--- config.mk ---
export PLATFORM = asap7
export DESIGN_NAME = hazard_controller
export DESIGN_NICKNAME = d
export VERILOG_FILES = /design/src/rtl/hazard_controller.sv
export SDC_FILE = /design/constraint.sdc
export NUM_CORES = 1
export LEC_CHECK = 0
export BUFFER_PORTS_ARGS = -buffer_cell BUFx3_ASAP7_75t_R
export CAP_MARGIN = 40
export CELL_PAD_IN_SITES_DETAIL_PLACEMENT = 2
export CELL_PAD_IN_SITES_GLOBAL_PLACEMENT = 2
export CORE_UTILIZATION = 30
export CORNER = BC
export CTS_CLUSTER_DIAMETER = 30
export DETAILED_ROUTE_END_ITERATION = 16
export PLACE_DENSITY_LB_ADDON = 0.25
export SLEW_MARGIN = 15
export SYNTH_ARGS = -nofsm -noshare
export SYNTH_HDL_FRONTEND = slang
export SYNTH_SLANG_ARGS = --single-unit
--- constraint.sdc ---
# times in ps, capacitances in fF
create_clock -name clk -period 230 [get_ports clk]
set_input_delay 23 -clock clk [delete_from_list [all_inputs] [get_ports clk]]
set_output_delay 23 -clock clk [all_outputs]
set_load 2 [all_outputs]
--- src/rtl/hazard_controller.sv ---
// Pipeline hazard controller for the 5-stage RV32 core.
// Handles load-use stalls, branch flushes, MUL/DIV sequencing, stall statistics and the timeout flag.
module hazard_controller #(
    parameter int ADDR_W     = 5,
    parameter int MD_TIMEOUT = 64,
    parameter int CNT_W      = 16
) (
    input  logic              clk,
    input  logic              rst_n,
    input  logic [ADDR_W-1:0] rs1_IFID,
    input  logic [ADDR_W-1:0] rs2_IFID,
    input  logic              uses_rs2_IFID,
    input  logic [ADDR_W-1:0] rd_IDEX,
    input  logic              MemRead_IDEX,
    input  logic              branch_taken_EX,
    input  logic              md_req_IDEX,
    input  logic              md_done,
    output logic              stall_PC,
    output logic              stall_IFID,
    output logic              flush_IFID,
    output logic              bubble_IDEX,
    output logic              stall_IDEX,
    output logic              bubble_EXMEM,
    output logic              md_start,
    output logic              md_busy,
    output logic              md_timeout,
    output logic [CNT_W-1:0]  stall_cycles
);

    localparam int MDC_W = (MD_TIMEOUT > 2) ? $clog2(MD_TIMEOUT) : 1;
    localparam logic [MDC_W-1:0] MD_LAST = MDC_W'(MD_TIMEOUT - 1);

    typedef enum logic [0:0] {
        ST_RUN     = 1'b0,
        ST_MD_WAIT = 1'b1
    } state_t;

    state_t             r_state;
    logic [MDC_W-1:0]   r_md_cnt;
    logic               r_md_timeout;
    logic [CNT_W-1:0]   r_stall_cycles;

    logic w_load_use;
    logic w_md_expired;
    logic w_md_hold;

    assign w_load_use = MemRead_IDEX && (rd_IDEX != '0) &&
                        ((rd_IDEX == rs1_IFID) || (uses_rs2_IFID && (rd_IDEX == rs2_IFID)));

    assign w_md_expired = (r_md_cnt == MD_LAST);

    // The front of the pipe stays frozen until the unit answers or the wait budget runs out.
    assign w_md_hold = !md_done && !w_md_expired;

    // NOTE: every output gets a default before the case so no path leaves it unassigned (no latches).
    always_comb begin
        stall_PC     = 1'b0;
        stall_IFID   = 1'b0;
        flush_IFID   = 1'b0;
        bubble_IDEX  = 1'b0;
        stall_IDEX   = 1'b0;
        bubble_EXMEM = 1'b0;
        md_start     = 1'b0;
        md_busy      = 1'b0;
        if (rst_n) begin
            case (r_state)
                ST_RUN: begin
                    if (branch_taken_EX) begin
                        flush_IFID  = 1'b1;
                        bubble_IDEX = 1'b1;
                    end else if (md_req_IDEX) begin
                        md_start     = 1'b1;
                        stall_PC     = 1'b1;
                        stall_IFID   = 1'b1;
                        stall_IDEX   = 1'b1;
                        bubble_EXMEM = 1'b1;
                    end else if (w_load_use) begin
                        stall_PC    = 1'b1;
                        stall_IFID  = 1'b1;
                        bubble_IDEX = 1'b1;
                    end
                end
                ST_MD_WAIT: begin
                    md_busy = 1'b1;
                    if (w_md_hold) begin
                        stall_PC     = 1'b1;
                        stall_IFID   = 1'b1;
                        stall_IDEX   = 1'b1;
                        bubble_EXMEM = 1'b1;
                    end
                end
                default: ;
            endcase
        end
    end

    // NOTE: sequential state uses non-blocking assignments so all flops update from pre-edge values.
    always_ff @(posedge clk or negedge rst_n) begin
        if (!rst_n) begin
            r_state        <= ST_RUN;
            r_md_cnt       <= '0;
            r_md_timeout   <= 1'b0;
            r_stall_cycles <= '0;
        end else begin
            if (stall_PC && (r_stall_cycles != '1)) begin
                r_stall_cycles <= r_stall_cycles + 1'b1;
            end
            case (r_state)
                ST_RUN: begin
                    if (!branch_taken_EX && md_req_IDEX) begin
                        r_state  <= ST_MD_WAIT;
                        r_md_cnt <= '0;
                    end
                end
                ST_MD_WAIT: begin
                    r_md_cnt <= r_md_cnt + 1'b1;
                    if (md_done) begin
                        r_state <= ST_RUN;
                    end else if (w_md_expired) begin
                        r_state      <= ST_RUN;
                        r_md_timeout <= 1'b1;
                    end
                end
                default: r_state <= ST_RUN;
            endcase
        end
    end

    assign md_timeout   = r_md_timeout;
    assign stall_cycles = r_stall_cycles;

endmodule
==> results of run 1 <==
==> how the worst min path moves through the flow <==
| stage | slack (ps) | end | cells past startpoint |
|---|---|---|---|
| finish | -0.05 | md_timeout | 2 |
| global route | 0.7 | md_timeout | 3 |
| CTS | 2 | md_timeout | 3 |
| detailed placement | 44 | md_timeout | 3 |
| global placement | 44 | md_timeout | 3 |
| floorplan | 6 | md_timeout | 0 |
==> flip-flops by register name, summed over array words and instances (netlist names) <==
| signal | flops |
|---|---|
| md_timeout | 1 |
| r_md_cnt | 6 |
| stall_cycles | 16 |
| r_state | 1 |
==> cell type report <==
cell class | count | area (sq um) | share of cell area
clock buffers | 3 | 0.219 | 0.00699
inverters | 27 | 1.21 | 0.0387
multi-input cells | 97 | 11.2 | 0.358
flip-flops and latches | 24 | 9.10 | 0.291
well taps | 62 | 1.81 | 0.0578
tie cells | 24 | 1.05 | 0.0336
repair buffers | 76 | 6.71 | 0.214
==> layout by cell type (no fill, tap or decap), drive strengths merged <==
| cell type | synthesis | routed |
|---|---|---|
| OA211 | 3 | 3 |
| AND5 | 1 | 1 |
| OR3 | 6 | 6 |
| XOR2 | 1 | 1 |
| AND2 | 6 | 6 |
| AND4 | 5 | 5 |
| TIEHI | 1 | 24 |
| OR4 | 4 | 4 |
| AOI21 | 5 | 5 |
| INV | 27 | 27 |
| AND3 | 13 | 13 |
| DFFASRHQN | 24 | 24 |
| XNOR2 | 20 | 20 |
| AOI22 | 1 | 1 |
| OA21 | 4 | 4 |
| NOR2 | 11 | 11 |
| OA221 | 1 | 1 |
| OR2 | 2 | 2 |
| OAI21 | 2 | 2 |
| NAND2 | 1 | 1 |
| BUF | 6 | 79 |
| OR5 | 2 | 2 |
| AO21 | 8 | 9 |
==> report_power, final <==
| part | switching [mW] | total, mW | leakage [nW] | internal [mW] |
|---|---|---|---|---|
| Clock | 0.0473 | 0.0653 | 0.130 | 0.0180 |
| Combinational | 0.158 | 0.354 | 16.9 | 0.196 |
| Sequential | 0.0235 | 0.214 | 2.77 | 0.190 |
| Total | 0.229 | 0.633 | 19.8 | 0.404 |
==> worst register-to-register path: stages, from the launching register on <==
cell         delay (ps)
DFFASRHQNx1          47
OR5x1                39
OR3x2                30
OA221x2              27
AO21x2               26
AND3x1               20
XNOR2x2              22
==> metrics by stage <==
step / hold slack (ps) / instance area (sq um)
floorplan: 6.10 / 23.1
global placement: 43.6 / 30.1
detailed placement: 43.6 / 30.1
CTS: 1.74 / 30.7
global route: 0.744 / 31.3
finish: -0.0543 / 31.3
==> cell families after synthesis <==
kind of cell              count (synthesis)  synth area share
AOI/OAI and AO/OA                        24             0.121
and+or+nand+nor                          51             0.227
other                                     1           0.00198
DFF                                      24             0.412
buffers and inverters                    33            0.0826
xor gates and xnor gates                 21             0.156
==> per-layer routing <==
layer / wire length [um] / GRT usage
M2: 201 / 0.111
M3: 256 / 0.117
M4: 29 / 0.0186
M5: 31 / 0.0243
M6: 0 / 0
M7: 0 / 0
==> what timing repair did <==
item                                    in CTS  in global routing
gates resized for setup                      1                  1
endpoints found under the setup margin       6                  8
setup buffers                                4                  5
pin swaps                                    0                  1
cloned                                       0                  1
==> flow_summary.ini, run 1 <==
[timing]
fmax_mhz = 4480
setup_violations = 0
fin_skew_ps = 3.27
setup_tns_ps = 0
fin_crit_sh = 0.971
setup_ws_ps = 6.69
drv_slew = 0
slew_headroom = 0.776
whs_ps = -0.0543
worstMarginPinSlew_ps = 71.5
timing.final.crit_period_ps = 223
hold_violations = 1

[cells_and_area]
antenna_cells = 0
drive_above_1_share = 0.502
instances_no_fill = 313
area_growth_pct = 41.7
nFillCells = 457
finalNetCount = 275
final_util = 0.438

[critical_path]
worstPathMaxFanout = 2
crit_top_cell = BUFx3
end_kind = output pin
path_cells = OR4x2 > OA21x2 > OR2x2 > BUFx3 > AND2x2 > BUFx3
critPathKind = reg -> out
cp_num_buf_inv = 2
worstSetupEndpoint = bubble_EXMEM
cpLargestDelayFamily = simple AND/OR/NAND/NOR gates
worstPathArrival_ps = 200
timing.rr.start = stall_cycles[4]
cp_slowest_cell = DFFASRHQNx1
ff2ff_setup_slack_ps = 8
critPathLaunchType = register
crit_path_max_incr_delay_ps = 48
cp_num_cells = 6
startpoint = r_md_cnt[3]
cp.required_ps = 207
r2r_end = stall_cycles[13]
rr_worst_depth = 6

[power_and_ir_drop]
vdd_drop_max_mv = 3.86
power_density_nw_per_um2 = 20200
leakagePower_nw = 19.8
finalPower_mw = 0.633

[routing]
via_per_inst = 5.45
routed-via-count = 1706
antenna_left = 0
routed_wl_um = 518
first_iter_violations = 31
wire_per_inst_um = 1.65
drt_pre_antenna_iters = 2
drc_errors = 0

[status]
outcome = finished with violations
failed_checks = negative hold slack

[die]
core_area_sq_um = 71.4
num_rows = 31
die_x_um = 10.6
die_y_um = 10.6
die_area_sq_um = 112
initial_core_util = 0.309
ios = 47

[clock_network]
clk_pin_slew_worst_paths_ps = 29
cts.hold.buffers_added = 0
tritoncts = built
clockBufferDepth = 2
cts_buffers = 3
cts_sinks = 24
insertion_delay_ps = 36
root_buffer = BUFx2
h-tree-depth = 1

[grt]
grt_pass1_vias = 1778
grtUsageTotal = 0.0559
grt_max_degree = 31
grt.overflow.total = 0
grt_first_pass_wirelength_um = 796

[yosys]
yosysTopAreaCellShare = 0.412
synth_common_cells = INVx1, DFFASRHQNx1, XNOR2x2, AND3x1, NOR2x1
ys_types = 36
syn_inst = 154
synth_area_per_cell_sq_um = 0.143
synthFlopType = DFFASRHQNx1
seq_area_frac_synth = 0.412
synth_seq_cells = 24
synth_area_sq_um = 22.1
yosys-top-cells-area = DFFASRHQNx1, XNOR2x2, INVx1, AND3x1, NOR2x1
yosysMostFrequentCell = INVx1
async_flop_share = 1.00
synth_top_cell_by_area = DFFASRHQNx1
synth-warning-count = 1

[place]
place_inst = 300
pre_cts_slack_ps = -1.72
gp_congestion = 0.500
portBuffers = 46
hpwl_um = 407

[run]
maxCapViolations = 0

[worst_hold_path]
hold_class = in -> async
No activity file was read; power rests on OpenSTA's default activity.
==> inputs of run 2 (changes only) <==
Settings changed: PLACE_DENSITY set to 0.74, PLACE_DENSITY_LB_ADDON 0.25 to not set.
==> run 2 against run 1 <==
Against the previous run: the run now ends clean; setup slack lost 1.2 ps; design area is essentially flat; combinational power is essentially flat; global-route usage shrank 0.085 points; critical endpoint is now stall_IFID; register-to-register slack is essentially flat; via count shrank 2.3%; non-clock buffer count shrank 1; sequential share of layout area is essentially flat; critical path type unchanged; hold slack gained 1.9 ps; clock power shrank 2%.
==> flow_summary.ini, run 2 (synthesized netlist as in run 1, its figures left out) <==
[timing]
fin_crit_sh = 0.976
timing.final.crit_period_ps = 224
worstMarginPinSlew_ps = 65.8
setup_violations = 0
fin_skew_ps = 3.96
drv_slew = 0
fmax_mhz = 4450
rsz0062_at_grt = true
hold_violations = 0
slew_headroom = 0.794
whs_ps = 1.88

[critical_path]
rr_worst_depth = 6
startpoint = r_md_cnt[5]
critPathLaunchType = register
critPathKind = reg -> out
worstSetupEndpoint = stall_IFID
worstPathArrival_ps = 201
timing.rr.start = stall_cycles[4]
cp.required_ps = 207
end_kind = output pin
r2r_end = stall_cycles[13]
worstPathMaxFanout = 3
ff2ff_setup_slack_ps = 9

[clock_network]
cts.hold.buffers_added = 0
root_buffer = BUFx2
cts_sinks = 24
clk_pin_slew_worst_paths_ps = 29
tritoncts = built
insertion_delay_ps = 36
clockBufferDepth = 2
h-tree-depth = 1
cts_buffers = 3

[cells_and_area]
nFillCells = 474
final_cell_mix = BUFx3, INVx1, DFFASRHQNx1, TIEHIx1, XNOR2x2
final_util = 0.438
finalNetCount = 274
final_common_cell = BUFx3
largest_reg_flops = 16
antenna_cells = 0
drive_above_1_share = 0.500
area_growth_pct = 41.6

[place]
hpwl_um = 404
gp_congestion = 0.532
portBuffers = 46

[worst_hold_path]
hold_class = in -> async

[die]
num_rows = 31
die_y_um = 10.6
ios = 47
initial_core_util = 0.309
die_area_sq_um = 112
die_x_um = 10.6
core_area_sq_um = 71.4

[grt]
grt_first_pass_wirelength_um = 794
grt.overflow.total = 0
grtUsageTotal = 0.0551
grt_max_degree = 31
grt_pass1_vias = 1724

[routing]
dr.max_layer_used = M5
antenna_left = 0
drc_errors = 0
first_iter_violations = 21
wl_m4_um = 45
wire_per_inst_um = 1.59
drt_pre_antenna_iters = 2
via_per_inst = 5.34
wl_m3_um = 238
m2Wirelength_um = 193
routed_wl_um = 496
routed-via-count = 1667

[power_and_ir_drop]
vdd_drop_max_mv = 3.63
leakagePower_nw = 19.7
power_density_nw_per_um2 = 20200

[run]
maxCapViolations = 0

[status]
outcome = completed
## run 2: power by group
part	internal, mW	total, mW	switching [mW]
Sequential	0.190	0.214	0.0235
Clock	0.0180	0.0643	0.0463
Combinational	0.196	0.353	0.157
## run 2: how the worst min path moves through the flow
stage	from	endpoint	slack [ps]	cells past startpoint
floorplan	rst_n	md_timeout	6	0
global placement	md_done	md_timeout	45	3
detailed placement	md_done	md_timeout	45	3
CTS	md_done	md_timeout	3	3
global route	md_done	md_timeout	2	3
finish	rst_n	stall_cycles[12]	2	2
## run 2: per-stage QoR
step | total power, mW | TNS (ps) | instance area (sq um) | worst slack [ps] | std cells
2_1_floorplan | 0.420 | 0 | 23.1 | 8.74 | 177
3_3_place_gp | 0.564 | 0 | 30.2 | 4.46 | 301
3_5_place_dp | 0.566 | 0 | 30.2 | 2.62 | 301
4_1_cts | 0.630 | 0 | 30.6 | 0.869 | 306
5_1_grt | 0.656 | -1.45 | 31.3 | -0.840 | 312
6_report | 0.631 | 0 | 31.3 | 5.53 | 312
## run 2: worst max-delay path, cell delays in order, from the launching register on
cell	delay, ps
DFFASRHQNx1	47
OR4x2	34
OA21x2	20
OR2x2	20
AOI22x1	17
INVx2	10
BUFx3	16
## run 2: layout make-up
class | instances | area [sq um] | share of cell area
inverters | 27 | 1.21 | 0.0387
multi-input cells | 97 | 11.2 | 0.358
repair buffers | 75 | 6.68 | 0.214
tie cells | 24 | 1.05 | 0.0336
flip-flops and latches | 24 | 9.10 | 0.291
clock buffers | 3 | 0.219 | 0.00700
well taps | 62 | 1.81 | 0.0578
## run 2: what timing repair did
action,CTS,global route
pin swaps,0,2
gates cloned,0,1
gates resized for setup,1,0
setup buffers,2,5
endpoints found under the setup margin,3,4
## run 2: metal layers
layer,GRT usage,up-vias
M2,0.114,896
M6,0,0
M7,0,-
M5,0.0186,0
M4,0.0226,20
M1,-,667
M3,0.113,84
==> inputs of run 3 (changes only) <==
Clock period 230 ps to 270 ps, I/O delays scaled along.
==> run 3 against run 2 <==
Against the previous run: first-iteration DRC count fell by 57%; hold slack better by 2.7 ps; register-to-register slack gained 17 ps; clock skew grew 0.30 ps; flip-flop and latch count is the same; clock power increased by 17%; routed wire length shrank 6.0%; non-clock buffer count decreased by 26; critical path type unchanged; largest cell class unchanged; largest power group unchanged.
==> flow_summary.ini, run 3 (synthesized netlist as in run 1, its figures left out) <==
[critical_path]
cp_num_buf_inv = 2
cpLargestDelayFamily = flip-flops
path_cells = OR4x2 > OA21x2 > OR2x2 > AOI22x1 > INVx1 > BUFx3
end_kind = output pin
crit_path_max_incr_delay_ps = 60
critPathKind = reg -> out
critPathLaunchType = register
worstPathMaxFanout = 6
cp.required_ps = 243
cp_slowest_cell = DFFASRHQNx1
worstPathArrival_ps = 225

[grt]
grt.overflow.total = 0
grt_max_degree = 20
grt_pass1_vias = 1662
grt_first_pass_wirelength_um = 768
grtUsageTotal = 0.0536

[cells_and_area]
nFillCells = 463
drive_above_1_share = 0.442
antenna_cells = 0
area_growth_pct = 31.0
final_common_cell = BUFx3
finalNetCount = 247
largest_reg_flops = 16
ff_latch_area_sq_um = 9.10
final_cell_mix = BUFx3, INVx1, DFFASRHQNx1, TIEHIx1, XNOR2x2
multi_input_area_sq_um = 11.1

[timing]
slew_headroom = 0.804
whs_ps = 4.60
fin_skew_ps = 4.25
drv_slew = 0
fin_crit_sh = 0.933
fmax_mhz = 3970
worstMarginPinSlew_ps = 62.6
hold_violations = 0
setup_tns_ps = 0
timing.final.crit_period_ps = 252
setup_violations = 0
rsz0062_at_grt = false

[clock_network]
post_cts_resize_count = 0
h-tree-depth = 1
cts_sinks = 24
root_buffer = BUFx2
insertion_delay_ps = 38
clk_pin_slew_worst_paths_ps = 31
cts_buffers = 3
tritoncts = built
clockBufferDepth = 2

[routing]
drt_pre_antenna_iters = 2
routed_wl_um = 466
wire_per_inst_um = 1.63
via_per_inst = 5.55
antenna_left = 0
m2Wirelength_um = 188
wl_m3_um = 215
wl_m4_um = 38
drc_errors = 0
first_iter_violations = 9
routed-via-count = 1587

[die]
die_y_um = 10.6
num_rows = 31
core_area_sq_um = 71.4
ios = 47
die_x_um = 10.6
initial_core_util = 0.309
die_area_sq_um = 112

[place]
gp_congestion = 0.520
hpwl_um = 381
portBuffers = 46

[power_and_ir_drop]
power_density_nw_per_um2 = 17300
leakagePower_nw = 17.1
vdd_drop_max_mv = 2.62

[worst_hold_path]
hold_class = in -> reg

[status]
outcome = completed

[run]
maxCapViolations = 0
[run 3: final timing paths]
check | startpoint | slack, ps | endpoint | depth (start not counted)
max | r_md_cnt[3] | 18 | stall_IFID | 6
min | md_done | 5 | md_timeout | 3
min in group asynchronous | rst_n | 11 | r_state | 3
max reg2reg | stall_cycles[4] | 26 | stall_cycles[13] | 6
max in group asynchronous | rst_n | 238 | stall_cycles[3] | 3
min reg2reg | stall_cycles[6] | 42 | stall_cycles[6] | 1
[run 3: worst register-to-register path: stages (launching register included)]
cell and delay, ps:
DFFASRHQNx1 53, OR5x1 43, OR3x2 32, OA221x2 25, AO21x2 33, AND3x1 26, XNOR2x2 22
[run 3: repair_timing]
item / 4_1_cts / 5_1_grt
setup buffers: 0 / 0
hold buffers: 2 / 0
endpoints found under the hold margin: 8 / 0
[run 3: area by class of cell]
type | instances | area share
clock buffer | 4 | 0.0136
inverter | 27 | 0.0414
multi-input combinational | 96 | 0.384
sequential | 24 | 0.315
tap | 62 | 0.0625
tie | 24 | 0.0363
timing repair buffer | 49 | 0.147
[run 3: routing by layer]
metal | track usage | part of all wire | vias up
M7 | 0 | 0 | -
M5 | 0.0228 | 0.047 | 0
M4 | 0.0230 | 0.082 | 23
M3 | 0.104 | 0.46 | 64
M6 | 0 | 0 | 0
M2 | 0.113 | 0.40 | 889
M1 | - | - | 611
[run 3: stage by stage]
step | worst slack, ps | instances | util | instance area (sq um) | power (mW)
global placement | 32.0 | 280 | 0.397 | 28.4 | 0.428
global route | 7.79 | 286 | 0.405 | 28.9 | 0.519
finish | 18.0 | 286 | 0.405 | 28.9 | 0.499
detailed placement | 27.2 | 280 | 0.397 | 28.4 | 0.431
CTS | 15.6 | 286 | 0.405 | 28.9 | 0.505
floorplan | 48.7 | 177 | - | 23.1 | 0.358
[run 3: power by group]
group	internal [mW]	switching [mW]
clock network	0.0320	0.0430
logic	0.121	0.102
registers	0.162	0.0395
total	0.315	0.185
